<file path="src/rtl/led_sync_rx.sv">
// Serial-in/parallel-out receiver for the LED shift-register link; rebuilds the HEXS word.
// Optional build macro LED_RX_CLR_EN makes a synchronized ser_clr=0 clear the receiver.
module led_sync_rx #(
  parameter int WIDTH   = 16,
  parameter int TIMEOUT = 1024,
  parameter int CNT_W   = 8
) (
  input  logic             clk,
  input  logic             rstn,
  input  logic             ser_clk,
  input  logic             ser_do,
  input  logic             ser_clr,
  output logic [WIDTH-1:0] hexs,
  output logic             frame_valid,
  output logic             frame_err,
  output logic             busy,
  output logic [CNT_W-1:0] frame_cnt
);

  localparam int BC_W = $clog2(WIDTH + 1);
  localparam int TO_W = (TIMEOUT > 2) ? $clog2(TIMEOUT) : 1;

  typedef enum logic [0:0] {IDLE, SHIFT} state_t;

  state_t           state;
  logic [WIDTH-1:0] shift;
  logic [WIDTH-1:0] shift_next;
  logic [BC_W-1:0]  bit_cnt;
  logic [BC_W-1:0]  cnt_next;
  logic [TO_W-1:0]  to_cnt;

  logic sync1_clk, sync2_clk, sync3_clk;
  logic sync1_do, sync2_do;
  logic edge_q, bit_q;
  logic clr_req;

  // Synchronizers idle at the line's resting level so reset never fakes an edge.
  always_ff @(posedge clk) begin
    if (!rstn) begin
      sync1_clk <= 1'b1;
      sync2_clk <= 1'b1;
      sync3_clk <= 1'b1;
      sync1_do  <= 1'b1;
      sync2_do  <= 1'b1;
      edge_q    <= 1'b0;
      bit_q     <= 1'b0;
    end else begin
      sync1_clk <= ser_clk;
      sync2_clk <= sync1_clk;
      sync3_clk <= sync2_clk;
      sync1_do  <= ser_do;
      sync2_do  <= sync1_do;
      edge_q    <= sync2_clk & ~sync3_clk;
      bit_q     <= ~sync2_do;
    end
  end

`ifdef LED_RX_CLR_EN
  logic sync1_clr, sync2_clr;

  always_ff @(posedge clk) begin
    if (!rstn) begin
      sync1_clr <= 1'b1;
      sync2_clr <= 1'b1;
    end else begin
      sync1_clr <= ser_clr;
      sync2_clr <= sync1_clr;
    end
  end

  assign clr_req = ~sync2_clr;
`else
  logic unused_clr;

  assign unused_clr = ser_clr;
  assign clr_req    = 1'b0;
`endif

  assign shift_next = (shift << 1) | WIDTH'(bit_q);
  assign cnt_next   = ((state == SHIFT) ? bit_cnt : '0) + BC_W'(1);

  // Frame FSM: an edge always wins over timeout, and clear wins over an edge.
  always_ff @(posedge clk) begin
    if (!rstn) begin
      state       <= IDLE;
      shift       <= '0;
      bit_cnt     <= '0;
      to_cnt      <= '0;
      hexs        <= '0;
      frame_valid <= 1'b0;
      frame_err   <= 1'b0;
      busy        <= 1'b0;
      frame_cnt   <= '0;
    end else begin
      frame_valid <= 1'b0;
      frame_err   <= 1'b0;
      if (clr_req) begin
        state   <= IDLE;
        busy    <= 1'b0;
        shift   <= '0;
        bit_cnt <= '0;
        to_cnt  <= '0;
        hexs    <= '0;
      end else if (edge_q) begin
        to_cnt <= '0;
        shift  <= shift_next;
        if (cnt_next == BC_W'(WIDTH)) begin
          hexs        <= shift_next;
          frame_valid <= 1'b1;
          frame_cnt   <= frame_cnt + CNT_W'(1);
          bit_cnt     <= '0;
          state       <= IDLE;
          busy        <= 1'b0;
        end else begin
          bit_cnt <= cnt_next;
          state   <= SHIFT;
          busy    <= 1'b1;
        end
      end else if (state == SHIFT) begin
        if (to_cnt == TO_W'(TIMEOUT - 1)) begin
          frame_err <= 1'b1;
          state     <= IDLE;
          busy      <= 1'b0;
          bit_cnt   <= '0;
          to_cnt    <= '0;
        end else begin
          to_cnt <= to_cnt + TO_W'(1);
        end
      end
    end
  end

endmodule

</file>
<file path="config.mk">
export PLATFORM = ihp-sg13g2
export DESIGN_NAME = led_sync_rx
export DESIGN_NICKNAME = d
export VERILOG_FILES = /design/src/rtl/led_sync_rx.sv
export SDC_FILE = /design/constraint.sdc
export NUM_CORES = 1
export LEC_CHECK = 0
export ABC_AREA = 1
export BUFFER_PORTS_ARGS = -buffer_cell sg13g2_buf_2
export CORE_ASPECT_RATIO = 0.75
export CORE_MARGIN = 20
export CORE_UTILIZATION = 40
export DETAILED_ROUTE_END_ITERATION = 8
export RECOVER_POWER = 50
export SLEW_MARGIN = 20
export SYNTH_ARGS = -nofsm -noshare
export SYNTH_HDL_FRONTEND = slang
export SYNTH_SLANG_ARGS = --single-unit
</file>
<file path="constraint.sdc">
create_clock -name clk -period 1.4 [get_ports clk]
set_input_delay 0.07 -clock clk [delete_from_list [all_inputs] [get_ports clk]]
set_output_delay 0.07 -clock clk [all_outputs]
set_load 0.02 [all_outputs]
</file>
[After elaboration in Yosys (flattened, before gate mapping)]
Cells that the tools add are included.
W data, S select, Z words.
Word-level totals
  register bits: 65
  input port bits: 5
  output and inout bits: 27
  logic and storage cells: 49
Operators by class
  add/subtract/negate cells: 3
  equality and inequality tests: 2
  mux-type cells: 15
  bitwise gates (word level): 6
  reductions and logical operators: 7
Operators by type and width (count)
  $mux W5: 5
  $or A16 B1 Y16: 1
  $add A10 B1 Y10 const B: 1
  $eq A10 B10 Y1 const B: 1
  $mux W10: 1
  $mux W1: 9
  $add A8 B1 Y8 const B: 1
  $reduce_and A2 Y1: 3
  $add A5 B1 Y5 const B: 1
  $eq A5 B5 Y1 const B: 1
  $not A1 Y1: 4
  $reduce_bool A2 Y1: 2
  $reduce_or A3 Y1: 1
  $reduce_or A2 Y1: 1
  $and A1 B1 Y1: 1

[Depth between registers and ports, before layout]
Gate-level depths: netlist of the first run.
  depth after elaboration: 5
  mapped depth: 9
  depth with buffers taken out: 9

[Worst setup path after synthesis of the first run]
Ideal clock, no wire load.
  kind: reg2reg
  start: register bit_cnt[0]
  end: register hexs[10]
  setup time: 127 ps
  arrival time: 962 ps
  data required time: 1273 ps
  setup slack: 311 ps
  stages on the path, launching flop included: 9
  buffers on the path: 2
  period minus slack after synthesis: 1089 ps
  cells stage by stage: dfrbpq_1 -> nand2_2 -> nor2_2 -> nand3_1 -> nor3_2 -> buf_8 -> nand2_2 -> buf_4 -> o21ai_1
Between the ends
  longest elaborated chain between the ends: 4
Ends and longest elaborated chain
  start, declared: line 28  | logic [BC_W-1:0] bit_cnt;
  start signal, assigned: line 115  | bit_cnt <= cnt_next;
  $mux W5: line 80  | assign cnt_next = ((state == SHIFT) ? bit_cnt : '0) + BC_W'(1);
  $add A5 B1 Y5: line 80
  $eq A5 B5 Y1: line 107  | if (cnt_next == BC_W'(WIDTH)) begin
  $reduce_and A2 Y1 (no line)
  end signal, assigned: line 108  | hexs <= shift_next;
  end, declared: line 13  | output logic [WIDTH-1:0] hexs,
No other way between the ends.
A chain may end at the register's enable or synchronous reset.

[Worst setup path in the final report of the first run]
  start: register bit_cnt[0]
  end: register frame_cnt[1]
Between the ends
  longest elaborated chain between the ends: 4
Ends and longest elaborated chain
  $mux W5: line 80
  $add A5 B1 Y5: line 80
  $eq A5 B5 Y1: line 107
  $reduce_and A2 Y1 (no line)
  end signal, assigned: line 110  | frame_cnt <= frame_cnt + CNT_W'(1);
  end, declared: line 17  | output logic [CNT_W-1:0] frame_cnt
No other way between the ends.

==> results of run 1 <==
==> worst max-delay path, stage by stage, from the launching register on <==
cell and delay (ps):
dfrbpq_1 220, nand2_2 80, nor2_2 60, nand3_1 110, nor3_2 170, inv_1 90, buf_1 120, nor2b_1 90
nor2_1 60, nor3_1 70
==> per-stage QoR <==
stage / power [mW] / cells
floorplan: 2.60 / 345
global placement: 2.61 / 386
detailed placement: 2.61 / 386
CTS: 4.07 / 421
global route: 4.15 / 421
finish: 4.03 / 421
==> routing by layer <==
layer	wire length, um	global-route usage (%)
Metal5	7	0
Metal4	121	0.103
Metal3	3410	8.26
Metal2	4190	12.0
==> power by group through the flow <==
stage          Combinational (mW)  Clock [mW]  Sequential (mW)
2_1_floorplan              0.0482           0             2.55
5_1_grt                    0.0812        1.55             2.52
6_report                   0.0698        1.44             2.52
4_1_cts                    0.0682        1.48             2.52
3_3_place_gp               0.0618           0             2.55
3_5_place_dp               0.0630           0             2.55
==> cell families after synthesis <==
group	synth area share [%]
compound gates	12.0
buf+inv	6.07
xor+xnor	0.872
other cells	0.145
flops	63.8
simple gates	17.1
==> state kept, by name, summed over array words and instances (netlist names) <==
name         flops
frame_valid      1
sync2_do         1
edge_q           1
hexs            16
frame_cnt        8
frame_err        1
sync2_clk        1
shift           15
sync1_clk        1
bit_q            1
bit_cnt          5
state            1
to_cnt          10
busy             1
sync1_do         1
sync3_clk        1
==> placed cells by master, fill, tap and decap left out <==
cell type and count:
dfrbpq_1 65, nor2_1 20, xor2_1 1, tiehi 65, or4_1 1, xnor2_1 2
nand3_1 26, nand2_1 24, buf_2 4, and2_1 1, a21oi_1 32, buf_8 16
nor2b_1 4, inv_1 47, dlygate4sd3_1 3, o21ai_1 34, nor2_2 1, nand2_2 2
nor3_1 12, nand4_1 1, buf_4 2, nand2b_1 6, buf_1 50, nor3_2 2
==> worst paths after layout <==
kind | to | slack, ps | depth (start not counted)
max | frame_cnt[1] | 190 | 9
min | bit_q | 230 | 1
max reg2reg | frame_cnt[1] | 190 | 9
min reg2reg | bit_q | 230 | 1
==> cell type report <==
class | count | area, um^2
inverters | 32 | 174
flip-flops and latches | 65 | 3180
tie cells | 65 | 472
repair buffers | 58 | 463
fillers | 664 | 5410
clock buffers | 17 | 392
clock inverters | 15 | 81.6
multi-input cells | 169 | 1500
==> out/qor.yml, run 1 <==
worstSetupPathType: "flip-flop to flip-flop"
pin_count: 32
tns_ps: 0
drtAntennaViolNets: 0
syn_to_final_growth_pct: 25.5
synth_area_um2: 4990
cts_tree: "built"
fin_hold_ws_ps: 235
violations: "max-fanout violations"
cts.sinks: 65
diodes: 0
power_report.internal_total_mw: 3.43
power_frac_seq_pct: 62.6
grt_max_degree: 17
final_hold_viol_count: 0
p_leak_nw: 364
cp.required_ps: 1600
vias: 2091
postSynthAreaPerCell_um2: 17.8
combPwrFrac_pct: 1.7
ys_seq_elements: 65
p_per_area_nw_per_um2: 643
switchingPower_uw: 600
cts-resized-gates: 0
timing.final.crit_share_pct: 86.4
hold_class: "flip-flop to flip-flop"
p_clk_share_pct: 35.6
post-route-util_pct: 53.7
grt_pass1_wl_um: 12600
hold_path_startpoint: "sync2_do"
endpoint_kind: "flip-flop"
synth_area_leader_cell: "dfrbpq_1"
drc_errors: 0
clk_pin_slew_ps: 30
worstSkewPairLatency_ps: 330
fin_crit_ps: 1210
final-setup-viol-count: 0
finalClockSkew_ps: 3.59
worst_pin_slew_ps: 191
grt_pass1_vias: 2192
drv_cap: 0
drv_fanout: 1
floorplan.initialDensity_pct: 42.8
layout_setup_ws_ps: 190
syn_inst: 281
die_x_um: 169
netlist.area_leader.share_pct: 63.8
drv_slew: 0
startpoint_type: "flip-flop"
yosys.cell_count.top_type: "dfrbpq_1"
yosys_warnings: 1
synthTopCellsByCount: "65 x dfrbpq_1, 34 x o21ai_1, 32 x a21oi_1, 32 x inv_1, 26 x nand3_1"
htreeDepth: 4
n_tap_cell: 0
dpl_cell_area_um2: 5790
wire_per_inst_um: 18.4
coreArea_um2: 11700
sw_frac_of_total_pct: 14.9
relSlewSlack_pct: 92.4
postCtsSetupBuffers: 0
dp_hpwl_um: 5710
root_buffer: "buf_4"
wirelength_um: 7730
status: "complete, but fails checks"
fmax_mhz: 827
ys_top_cells_by_area: "dfrbpq_1 64%, o21ai_1 6.2%, a21oi_1 5.8%"
rsz0062_at_grt: "no"
worstSetupStartpoint: "bit_cnt[0]"
num_rows: 24
rr_startpoint: "bit_cnt[0]"
holdBufCountCts: 3
path_max_fanout: 4
dieArea_um2: 23100
dieHeight_um: 137
overflow: 0
place.gp.congestion: 0.480
cts_buffer_depth: 2
synth-main-ff-cell: "dfrbpq_1"
cp.arrival_ps: 1410
io_buffers: 30
first_pass_iters: 4
grt_usage_pct: 4.97
antenna_found_initial: 0
cts_buffers: 17
drive_gt1_share_pct: 6.41
drt-vias-per-instance: 4.97
ys_seq_area_share_pct: 63.8
ys_types: 23
drt_iter0_markers: 83
pre_cts_slack_ps: 158
fin_nets: 413
fin_area_um2: 6260
peakVddDrop_uv: 6990
(Power assumes the default switching activity.)
==> inputs of run 2 (changes only) <==
PLACE_DENSITY_LB_ADDON = 0.25   (was not set)
==> out/qor.yml, run 2 (same netlist as run 1, synthesis figures left out) <==
dieArea_um2: 23100
drt-vias-per-instance: 4.90
r2r_slack_ps: 190
relSlewSlack_pct: 92.5
io_buffers: 30
vias: 2058
cts_buffer_depth: 2
startpoint_type: "flip-flop"
wirelength_um: 7410
grt_max_degree: 17
drive_gt1_share_pct: 6.67
worstSkewPairLatency_ps: 330
fin_nets: 412
final_cell_mix: "65 x dfrbpq_1, 65 x tiehi, 48 x buf_1"
fin_crit_ps: 1210
place.gp.congestion: 0.475
cts_tree: "built"
fin_area_um2: 6250
hold_class: "flip-flop to flip-flop"
violations: "max-fanout violations"
drtAntennaViolNets: 0
drv_cap: 0
final_hold_viol_count: 0
post-route-util_pct: 53.6
path_max_fanout: 8
grt_pass1_vias: 2098
combPwrFrac_pct: 1.7
coreArea_um2: 11700
regMostFlops: "hexs"
drc_errors: 0
r2r_end: "hexs[5]"
n_tap_cell: 0
overflow: 0
diodes: 0
final-setup-viol-count: 0
power_frac_seq_pct: 62.6
pin_count: 32
postCtsSetupBuffers: 0
htreeDepth: 4
dp_hpwl_um: 5500
rr_startpoint: "bit_cnt[0]"
first_pass_iters: 4
r2r_cells: 8
dpl_cell_area_um2: 5780
rsz0062_at_grt: "no"
worstHoldPathCells: 1
fmax_mhz: 824
syn_to_final_growth_pct: 25.3
timing.final.crit_share_pct: 86.7
finalClockSkew_ps: 2.89
num_rows: 24
cp.arrival_ps: 1410
drv_fanout: 1
floorplan.initialDensity_pct: 42.8
dieHeight_um: 137
sw_frac_of_total_pct: 14.9
grt_usage_pct: 4.72
power_report.internal_total_mw: 3.43
peakVddDrop_uv: 4570
drv_slew: 0
hold_end: "edge_q"
status: "complete, but fails checks"
power.total_mw: 4.03
switchingPower_uw: 602
hold_path_startpoint: "sync3_clk"
die_x_um: 169
antenna_found_initial: 0
root_buffer: "buf_4"
p_leak_nw: 356
endpoint_kind: "flip-flop"
largest_reg_flops: 16
worstSetupPathType: "flip-flop to flip-flop"
grt_pass1_wl_um: 12000
p_per_area_nw_per_um2: 645
cp.required_ps: 1600
cts.sinks: 65
cts_buffers: 17
reg_top3: "hexs x16, shift x15, to_cnt x10"
drt_iter0_markers: 88
clk_pin_slew_ps: 30
tns_ps: 0
worstSetupStartpoint: "bit_cnt[0]"
p_clk_share_pct: 35.7
wire_per_inst_um: 17.6
worst_pin_slew_ps: 188
run 2: changes by cell type in the layout (fill, tap and decap cells not counted):
cell   delta
buf_4     -1
buf_1     -2
buf_2     +2
run 2: through the flow:
step                setup slack [ps]  hold slack [ps]  instances
floorplan                        311              167        345
global placement                 161              221        385
detailed placement               152              228        385
CTS                              125              239        420
global route                    49.8              240        420
finish                           186              234        420
run 2: layer usage:
metal | GRT usage, % | vias to the layer above | wire, um
Metal1 | - | 1180 | -
Metal2 | 11.4 | 863 | 3960
Metal3 | 7.92 | 13 | 3390
Metal4 | 0 | 2 | 36
Metal5 | 0 | - | 15
run 2: final cells by class:
| cell class | instances | area [um^2] |
|---|---|---|
| fillers | 703 | 5420 |
| flip-flops and latches | 65 | 3180 |
| multi-input cells | 169 | 1500 |
| tie cells | 65 | 472 |
| repair buffers | 57 | 452 |
| clock buffers | 17 | 392 |
| inverters | 32 | 174 |
| clock inverters | 15 | 81.6 |
run 2: worst max path at each step:
stage,to,slack (ps),depth (start not counted)
after floorplan,hexs[10],310,8
after global placement,hexs[0],160,8
after detailed placement,hexs[14],150,8
after CTS,hexs[5],120,8
after global routing,hexs[5],50,8
final,hexs[5],190,8
run 2: critical path: stages, from the launching register on:
cell,delay [ps]
dfrbpq_1,220
nand2_2,90
nor2_2,60
nand3_1,110
nor3_2,140
buf_2,150
nand2_2,90
buf_2,140
o21ai_1,90
run 2: power by group through the flow:
| stage | Sequential, mW | Clock (mW) | Combinational (mW) |
|---|---|---|---|
| 6_report | 2.52 | 1.44 | 0.0695 |
| 3_3_place_gp | 2.55 | 0 | 0.0621 |
| 4_1_cts | 2.52 | 1.48 | 0.0680 |
| 2_1_floorplan | 2.55 | 0 | 0.0482 |
| 3_5_place_dp | 2.55 | 0 | 0.0627 |
| 5_1_grt | 2.52 | 1.54 | 0.0816 |
run 2: repair_timing:
| item | in CTS | in global routing |
|---|---|---|
| hold endpoints to repair | 6 | 0 |
| endpoints found under the setup margin | 0 | 1 |
| hold buffers | 3 | 0 |
| resized for setup | 0 | 1 |
==> inputs of run 3 (changes only) <==
CORE_UTILIZATION = 57   (was 40)
==> out/qor.yml, run 3 (same netlist as run 1, synthesis figures left out) <==
first_pass_iters: 4
fmax_mhz: 794
place.gp.congestion: 0.490
grt_usage_pct: 6.56
violations: "max-fanout violations"
io_buffers: 30
switchingPower_uw: 592
syn_to_final_growth_pct: 25.3
endpoint_kind: "flip-flop"
grt_pass1_vias: 2229
vias: 2132
path_max_fanout: 8
final_hold_viol_count: 0
fin_area_um2: 6260
rsz0062_at_grt: "no"
root_buffer: "buf_4"
dp_hpwl_um: 5850
diodes: 0
r2r_slack_ps: 140
register_area_um2: 3180
fin_hold_ws_ps: 241
worstSetupPathType: "flip-flop to flip-flop"
wire_per_inst_um: 18.5
r2r_end: "hexs[8]"
finalClockSkew_ps: 11.0
stdcell_count: 421
drv_slew: 0
timing.final.crit_share_pct: 89.9
n_tap_cell: 0
power.total_mw: 4.02
fin_crit_ps: 1260
final-setup-viol-count: 0
combPwrFrac_pct: 1.8
worstHoldPathCells: 1
largest_reg_flops: 16
coreArea_um2: 8130
p_clk_share_pct: 35.5
startpoint_type: "flip-flop"
worst_pin_slew_ps: 193
drt_iter0_markers: 126
cts.sinks: 65
floorplan.initialDensity_pct: 61.4
cts_buffer_depth: 2
drive_gt1_share_pct: 6.18
regMostFlops: "hexs"
drv_cap: 0
final_cell_mix: "65 x dfrbpq_1, 65 x tiehi, 51 x buf_1"
drv_fanout: 1
cts_tree: "built"
p_leak_nw: 149
wirelength_um: 7800
sw_frac_of_total_pct: 14.7
htreeDepth: 4
reg_top3: "hexs x16, shift x15, to_cnt x10"
antenna_found_initial: 0
hold_end: "edge_q"
hold_class: "flip-flop to flip-flop"
place_inst: 383
peakVddDrop_uv: 5140
dieArea_um2: 17900
status: "complete, but fails checks"
hold_path_startpoint: "sync3_clk"
p_per_area_nw_per_um2: 643
drt-vias-per-instance: 5.06
num_rows: 20
cp.required_ps: 1590
pin_count: 32
drtAntennaViolNets: 0
cts_buffers: 17
die_x_um: 148
power_frac_seq_pct: 62.8
cp.arrival_ps: 1450
relSlewSlack_pct: 92.3
dpl_cell_area_um2: 5760
multi_input_area_um2: 1500
clk_pin_slew_ps: 30
fin_nets: 413
worstSkewPairLatency_ps: 340
r2r_cells: 8
power_report.internal_total_mw: 3.43
grt_max_degree: 17
overflow: 0
n_fill_cell: 347
drc_errors: 0
dieHeight_um: 121
grt_pass1_wl_um: 12900
rr_startpoint: "bit_cnt[0]"
tns_ps: 0
-- run 3: cell count changes in the layout (fill, tap and decap cells not counted) --
cell   change
buf_1      +3
buf_2      -2
-- run 3: final cells by class --
class | count | share of cell area (%)
inverter | 32 | 2.78
clock buffer | 17 | 6.26
tie | 65 | 7.54
timing repair buffer | 58 | 7.28
sequential | 65 | 50.9
clock inverter | 15 | 1.31
multi-input combinational | 169 | 23.9
-- run 3: worst max-delay path by stage --
stage / start / endpoint
finish: bit_cnt[0] / hexs[8]
global placement: bit_cnt[0] / frame_cnt[2]
global route: bit_cnt[0] / frame_cnt[3]
CTS: bit_cnt[0] / frame_cnt[3]
floorplan: bit_cnt[0] / hexs[10]
detailed placement: bit_cnt[0] / frame_cnt[2]
-- run 3: power groups by stage --
stage / clock network (mW) / registers, mW / logic, mW
global route: 1.53 / 2.52 / 0.0814
finish: 1.43 / 2.52 / 0.0708
floorplan: 0 / 2.55 / 0.0482
global placement: 0 / 2.55 / 0.0603
detailed placement: 0 / 2.55 / 0.0618
CTS: 1.45 / 2.52 / 0.0669
-- run 3: critical path: stages (launching register included) --
cell,delay [ps]
dfrbpq_1,220
nand2_2,80
nor2_2,60
nand3_1,120
nor3_2,170
buf_1,110
nand2_2,50
buf_1,150
o21ai_1,130
-- run 3: routing by layer --
metal	routed length, um	part of all wire (%)	track usage [%]
Metal3	3120	40	9.75
Metal4	178	2.3	0
Metal2	4510	58	17.6
Metal5	0	0	0
-- run 3: per-stage QoR --
stage	setup slack, ps	utilization, %
floorplan	311	-
detailed placement	88.4	70.9
CTS	42.3	77.3
global placement	151	70.9
global route	2.60	77.0
finish	141	77.0
-- run 3: timing repair --
item                                    in CTS  in global routing
hold buffers                                 3                  0
gates resized for setup                      0                  1
setup buffers                                0                  3
endpoints found under the hold margin        5                  0
endpoints found under the setup margin       0                 17
